**config.mk**
```make
export PLATFORM = asap7
export DESIGN_NAME = fifo_dest_demux
export DESIGN_NICKNAME = d
export VERILOG_FILES = /design/src/rtl/fifo_dest_demux.sv
export SDC_FILE = /design/constraint.sdc
export NUM_CORES = 1
export LEC_CHECK = 0
export BUFFER_PORTS_ARGS = -buffer_cell BUFx3_ASAP7_75t_R
export CORE_ASPECT_RATIO = 1.25
export CORE_UTILIZATION = 48
export CORNER = TC
export DETAILED_ROUTE_END_ITERATION = 10
export PLACE_DENSITY = 0.76
export RECOVER_POWER = 50
export SKIP_LAST_GASP = 1
export SLEW_MARGIN = 5
export SYNTH_ARGS = -nofsm -noshare
export SYNTH_HDL_FRONTEND = slang
export SYNTH_SLANG_ARGS = --single-unit
```
**constraint.sdc**
```tcl
# times in ps, capacitances in fF
create_clock -name clk -period 305 [get_ports clk]
set_input_delay 61 -clock clk [delete_from_list [all_inputs] [get_ports clk]]
set_output_delay 61 -clock clk [all_outputs]
set_load 1 [all_outputs]
```
**src/rtl/fifo_dest_demux.sv**
```systemverilog
// Pop stage behind the ingress FIFO: routes each word by its destination field to one of
// NUM_DEST egress FIFOs, holding one word while that egress is paused. Optional DEMUX_COUNT_EN adds per-destination push counters.
module fifo_dest_demux #(
    parameter int  DATA_SIZE = 10,
    parameter int  DEST_BITS = 2,
    parameter int  CNT_W     = 5,
    localparam int NUM_DEST  = 1 << DEST_BITS
) (
    input  logic                 clk,
    input  logic                 reset,
    input  logic                 fifo_empty,
    input  logic                 fifo_error,
    input  logic [DATA_SIZE-1:0] data_out_pop,
    output logic                 read,
    input  logic [NUM_DEST-1:0]  pause_in,
    output logic [NUM_DEST-1:0]  push,
    output logic [DATA_SIZE-1:0] data_out,
    output logic                 demux_error
`ifdef DEMUX_COUNT_EN
    ,
    output logic [NUM_DEST*CNT_W-1:0] dest_count
`endif
);

    if (DEST_BITS < 1 || DEST_BITS >= DATA_SIZE || CNT_W < 1) begin : g_bad_params
        $error("fifo_dest_demux: invalid DATA_SIZE/DEST_BITS/CNT_W combination");
    end

    typedef enum logic {
        RUN  = 1'b0,
        HOLD = 1'b1
    } state_t;

    state_t               state, state_next;
    logic                 pending;
    logic [DATA_SIZE-1:0] hold, hold_next;
    logic [DATA_SIZE-1:0] data_next;
    logic [NUM_DEST-1:0]  push_next;
    logic                 error_next;
    logic [DEST_BITS-1:0] pop_dest, hold_dest;

    assign pop_dest  = data_out_pop[DATA_SIZE-1 -: DEST_BITS];
    assign hold_dest = hold[DATA_SIZE-1 -: DEST_BITS];

    always_comb begin
        // NOTE: every output of this block gets a default first, so no path can infer a latch.
        state_next = state;
        hold_next  = hold;
        data_next  = data_out;
        push_next  = '0;
        error_next = demux_error | fifo_error;
        read       = 1'b0;

        unique case (state)
            RUN: begin
                // A word about to stall must not be followed by another pop: one word in flight at most.
                read = !fifo_empty && !(pending && pause_in[pop_dest]);
                if (pending) begin
                    if (!pause_in[pop_dest]) begin
                        push_next[pop_dest] = 1'b1;
                        data_next           = data_out_pop;
                    end else begin
                        hold_next  = data_out_pop;
                        state_next = HOLD;
                    end
                end
            end
            HOLD: begin
                if (pending) begin
                    error_next = 1'b1;
                end
                if (!pause_in[hold_dest]) begin
                    push_next[hold_dest] = 1'b1;
                    data_next            = hold;
                    state_next           = RUN;
                end
            end
            default: state_next = RUN;
        endcase

        if (!reset) begin
            read = 1'b0;
        end
    end

    // NOTE: sequential state uses non-blocking assignments so every register samples pre-edge values.
    always_ff @(posedge clk or negedge reset) begin
        if (!reset) begin
            state       <= RUN;
            pending     <= 1'b0;
            hold        <= '0;
            push        <= '0;
            data_out    <= '0;
            demux_error <= 1'b0;
        end else begin
            state       <= state_next;
            pending     <= read;
            hold        <= hold_next;
            push        <= push_next;
            data_out    <= data_next;
            demux_error <= error_next;
        end
    end

`ifdef DEMUX_COUNT_EN
    logic [CNT_W-1:0] count [NUM_DEST];

    for (genvar d = 0; d < NUM_DEST; d++) begin : g_count
        always_ff @(posedge clk or negedge reset) begin
            if (!reset) begin
                count[d] <= '0;
            end else if (push[d]) begin
                count[d] <= count[d] + CNT_W'(1);
            end
        end
        assign dest_count[d*CNT_W +: CNT_W] = count[d];
    end
`endif

endmodule

```
After elaboration in Yosys (flattened, before gate mapping)
Index checks and enable logic that the tools add are counted.
{"block": "word_totals", "register_bits": 27, "latchBits": 0, "ramBits": 0, "mem_bits_ro": 0, "in_bits": 18, "elab_cells": 47, "mem_count": 0}
{"block": "classes", "add_sub_neg": 0, "mul": 0, "div": 0, "order_cmp": 4, "eq_ne": 3, "n_shift": 0, "n_mux": 24, "bitwise_logic": 2, "reduce_logical": 8}
{"cell": "2-to-1 mux 10 bit", "n": 3}
{"cell": "case mux 10 bit (2 select lines)", "n": 1}
{"cell": "2-to-1 mux 4 bit", "n": 3}
{"cell": "2-to-1 mux 1 bit", "n": 11}
{"cell": "case mux 4 bit (2 select lines)", "n": 1}
{"cell": "less-than comparator 2 x 3 -> 1 bit, second input constant", "n": 2}
{"cell": "inequality test 2 bit, second input constant", "n": 3}
{"cell": "AND reduction 3 bit", "n": 2}
{"cell": "binary-select mux 1 bit (select 2 bit)", "n": 2}
{"cell": "demux 1 bit (select 2 bit)", "n": 2}
{"cell": "greater-or-equal comparator 2 x 1 -> 1 bit, second input constant", "n": 2}
{"cell": "logical AND 1 bit", "n": 4}
{"cell": "zero test 1 bit", "n": 2}
{"cell": "case mux 1 bit (2 select lines)", "n": 1}
{"cell": "inverter 1 bit", "n": 1}
{"cell": "OR 1 bit", "n": 1}

Logic depth before layout (Yosys ltp)
{"block": "logic_depth", "word_depth": 7, "mapped_depth": 7, "ltp_nobuf": 5}

Worst setup path after synthesis
Ideal clock, no wire load.
{"block": "synth_timing", "kind": "flip-flop to output port", "startpoint": "reg state", "endpoint": "out read", "arrival_time_ps": 208.2, "t_required_ps": 244.0, "setup_slack_ps": 35.8, "path_stages_with_launch": 5, "path_cell_list": "DFFASRHQNx1 BUFx2 BUFx2 OA21x2 AND3x1"}
{"block": "synth_between", "elab_chain_len": 2}
{"item": "start: declaration", "line": "34", "source": "state_t state, state_next;"}
{"item": "start signal: assignment", "line": "96", "source": "state <= state_next;"}
{"item": "2-to-1 mux 1 bit", "line": "54", "source": "unique case (state)"}
{"item": "2-to-1 mux 1 bit", "line": "81", "source": "if (!reset) begin"}
{"item": "end: declaration", "line": "14", "source": "output logic read,"}
Every way passes these cells.

Final worst setup path
{"block": "layout_timing", "startpoint": "reg state", "endpoint": "reg data_out[8]"}
{"block": "layout_between", "elab_chain_len": 3, "word_cells_on_any_way": 6, "cone_classes": "3 x eq/ne; 1 x mux; 1 x bitwise; 1 x reduce/logical"}
{"item": "inverter 1 bit (no line)"}
{"item": "inequality test 2 bit (no line)"}
{"item": "AND reduction 3 bit (no line)"}
{"item": "end signal: assignment", "line": "100", "source": "data_out <= data_next;"}
{"item": "end: declaration", "line": "17", "source": "output logic [DATA_SIZE-1:0] data_out,"}
Several ways; a longest one is shown, not always the timed one.
A chain may end at the register's enable or synchronous reset.

==> summary.md <==
| Metric | Value |
|---|---|
| Crit path max-delay family | `simple AND/OR/NAND/NOR gates` |
| Htree depth | `1` |
| Placed cell area | `25.8 um2` |
| Post-synthesis sequential area ratio | `about half` |
| Max-slew violations | `0` |
| Worst Path Required | `about 350 ps` |
| Num CTS Buffers | `3` |
| Worst Hold Launch | `data_out_pop[1]` |
| # hold bufs at CTS | `0` |
| Unrepaired setup endpoints after global routing | `false` |
| Worst-margin pin slew | `between 100 and 150 ps` |
| First-pass GRT wire length | `602 um` |
| Post-DRT Antenna Nets | `0` |
| Max Cap Violations | `0` |
| DRC errors left | `0` |
| Arrival time of the worst setup path | `between 300 and 400 ps` |
| Startpoint types | `flip-flop` |
| GRT busiest layer | `M2` |
| DR pass1 iterations | `2` |
| I/O pin count | `34` |
| Gr ovfl total | `0` |
| GRT Util Overall | `around 6.3%` |
| Async S/R FF share, synth | `between 90% and 100%` |
| Fmax | `~3400 MHz` |
| Post-Route WL | `between 300 and 400 um` |
| Diodes inserted | `0` |
| Leak | `between 15 and 20 nW` |
| Setup WS pre-CTS | `slightly below 7 ps` |
| Detailed-route via count | `~1,500` |
| Routed WL per cell | `1.35 um` |
| GP Congestion | `0.515` |
| Top-count cell post-synth | `INVx1` |
| CTS max path bufs | `2` |
| Final hold slack | `approximately 21 ps` |
| Worst min-delay path class | `input port to flip-flop` |
| Top FF cell, synth | `DFFASRHQNx1` |
| GRT M4 Usage | `2.05%` |
| Setup WS post-layout | `slightly above 10 ps` |
| Status | `finished clean` |
| Row cnt | `26` |
| Clock root cell | `BUFx2` |
| Vias in the first global route | `1,402` |
| Crit Path Class | `flip-flop to flip-flop` |
| Synth area leaders | `DFFASRHQNx1 (49%), OA21x2 (9.4%), AO21x1 (6.8%), INVx1 (6.1%), NAND2x1 (5.5%)` |
| Initial Utilization | `between 50% and 60%` |
| Cell taking the most area after synthesis | `DFFASRHQNx1` |
| Post-route cell area | `roughly 27 um2` |
| Yosys reg bits | `27` |
| Most frequent cells after synthesis | `INVx1 (29), DFFASRHQNx1 (27), OA21x2 (19)` |
| Worst path bufs/invs | `1` |
| Worst path max stage delay | `just over 80 ps` |
| Pin count of the biggest net entering global routing | `28` |
| Yosys Warn Count | `1` |
| Setup Skew | `approximately 4.4 ps` |
| DIE HEIGHT | `between 9 and 10 um` |
| Max stage delay cell, worst path | `DFFASRHQNx1` |
| Clock latency on the worst-skew pair | `just over 50 ps` |
| DRT iter0 DRCs | `75` |
| Syn avg cell area | `0.138 um2` |
| M3 usage | `between 10% and 20%` |
| CTS clk-pin slew, worst paths | `between 40 and 50 ps` |
| Tmin final | `between 200 and 300 ps` |
| Share of layout cells above drive strength 1 | `roughly a third` |
| # port buffers | `33` |
| Setup violators final | `0` |
| Synthesis-to-finish area growth | `28.3%` |
| Period utilisation layout | `96.7%` |
| Syn Std Cell Area | `around 21 um2` |
| Worst r2r src | `state$_DFF_PN0_` |
| Post-DP HPWL | `between 200 and 300 um` |
| Nets | `~230` |
| Worst VDD drop | `between 7 and 8 mV` |
| Unique masters post-synth | `22` |
| Share of the synthesized area in the top cell type | `about 50%` |
| Crit end category | `flip-flop` |
| M2 usage | `between 10% and 20%` |
| Clock Sinks | `27` |
| Core area | `roughly 41 um2` |
| Die area | `between 70 and 80 um2` |
| PwrDens | `around 18,000 mW/mm2` |
| Critical path origin | `state$_DFF_PN0_` |
| Slew HR | `roughly 62%` |
| CTS tree | `done` |
| Final hold vios | `0` |
| Crit-path cells | `BUFx3 -> NOR2x1 -> OA211x2 -> OR3x2 -> NOR2x2 -> AO21x1` |
| Die W | `around 7.9 um` |
| Drt via density | `~5.6` |
| TNS Setup | `0 ps` |
| Cell count after synthesis | `150` |
| CP Max Fanout | `12` |
[layout by cell type (no fill, tap or decap), drive strengths merged]
master     Yosys  final
TIEHI          1     27
AND4           2      2
NAND2         13     13
AO21          16     16
OR3            2      2
AOI211         1      1
AO32           3      3
INV           29     29
NOR2          12     12
AND2           3      3
OAI21          1      1
BUF            7     44
AOI21          8      8
DFFASRHQN     27     27
OA211          3      3
OA21          19     19
AND3           3      3
[state kept, by name, summed over array words and instances, names as in the netlist]
name	cells
data_out	10
demux_error	1
hold	10
pending	1
push	4
state	1
[layer usage]
layer / routed length [um] / part of all wire, %
M3: 182 / 51
M6: 0 / 0
M7: 0 / 0
M5: 19 / 5.3
M2: 123 / 34
M4: 32 / 9.0
[path summary, 6_finish.rpt]
| check | endpoint | slack, ps | cells after the start |
|---|---|---|---|
| max | data_out[8]$_DFFE_PN0P_ | 10 | 6 |
| min | hold[1]$_DFFE_PN0P_ | 21 | 2 |
| max reg2reg | data_out[8]$_DFFE_PN0P_ | 10 | 6 |
| min reg2reg | data_out[5]$_DFFE_PN0P_ | 55 | 1 |
| max in group asynchronous | hold[0]$_DFFE_PN0P_ | 236 | 2 |
| min in group asynchronous | pending$_DFF_PN0_ | 35 | 2 |
[area by class of cell]
cell class	count	area, um2
clock buffer	4	0.423
sequential	27	10.2
timing repair buffer	40	3.50
tap	52	1.52
tie	27	1.18
inverter	29	1.27
fill	218	14.4
multi-input combinational	86	8.43
[worst reg2reg max path, stage delays in order, from the launching register on]
cell and delay [ps]:
DFFASRHQNx1 81, BUFx3 27, NOR2x1 12, OA211x2 43
OR3x2 54, NOR2x2 40, AO21x1 28
[cells by family after synthesis]
kind of cell,count (synthesis),share of synthesized area (%)
flip-flops,27,49.5
other,1,0.211
AO/OA/AOI/OAI,51,25.4
buffers and inverters,36,9.58
AND/OR/NAND/NOR,35,15.3
[timing repair]
action | in CTS | in global routing
gates cloned | 1 | 0
setup endpoints to repair | 1 | 9
pin swaps | 0 | 0
setup buffers | 1 | 2
resized for setup | 0 | 0
[power by group]
part | internal (mW) | switching, mW | leakage, nW
clock network | 0.0240 | 0.0311 | 0.512
registers | 0.163 | 0.0354 | 4.70
logic | 0.126 | 0.106 | 13.0
[through the flow]
stage          power, mW  cells  utilization [%]
2_1_floorplan      0.374    176                -
3_3_place_gp       0.423    257             63.1
3_5_place_dp       0.428    257             63.1
4_1_cts            0.485    263             64.5
5_1_grt            0.505    265             64.9
6_report           0.487    265             64.9
(Power assumes the default switching activity.)
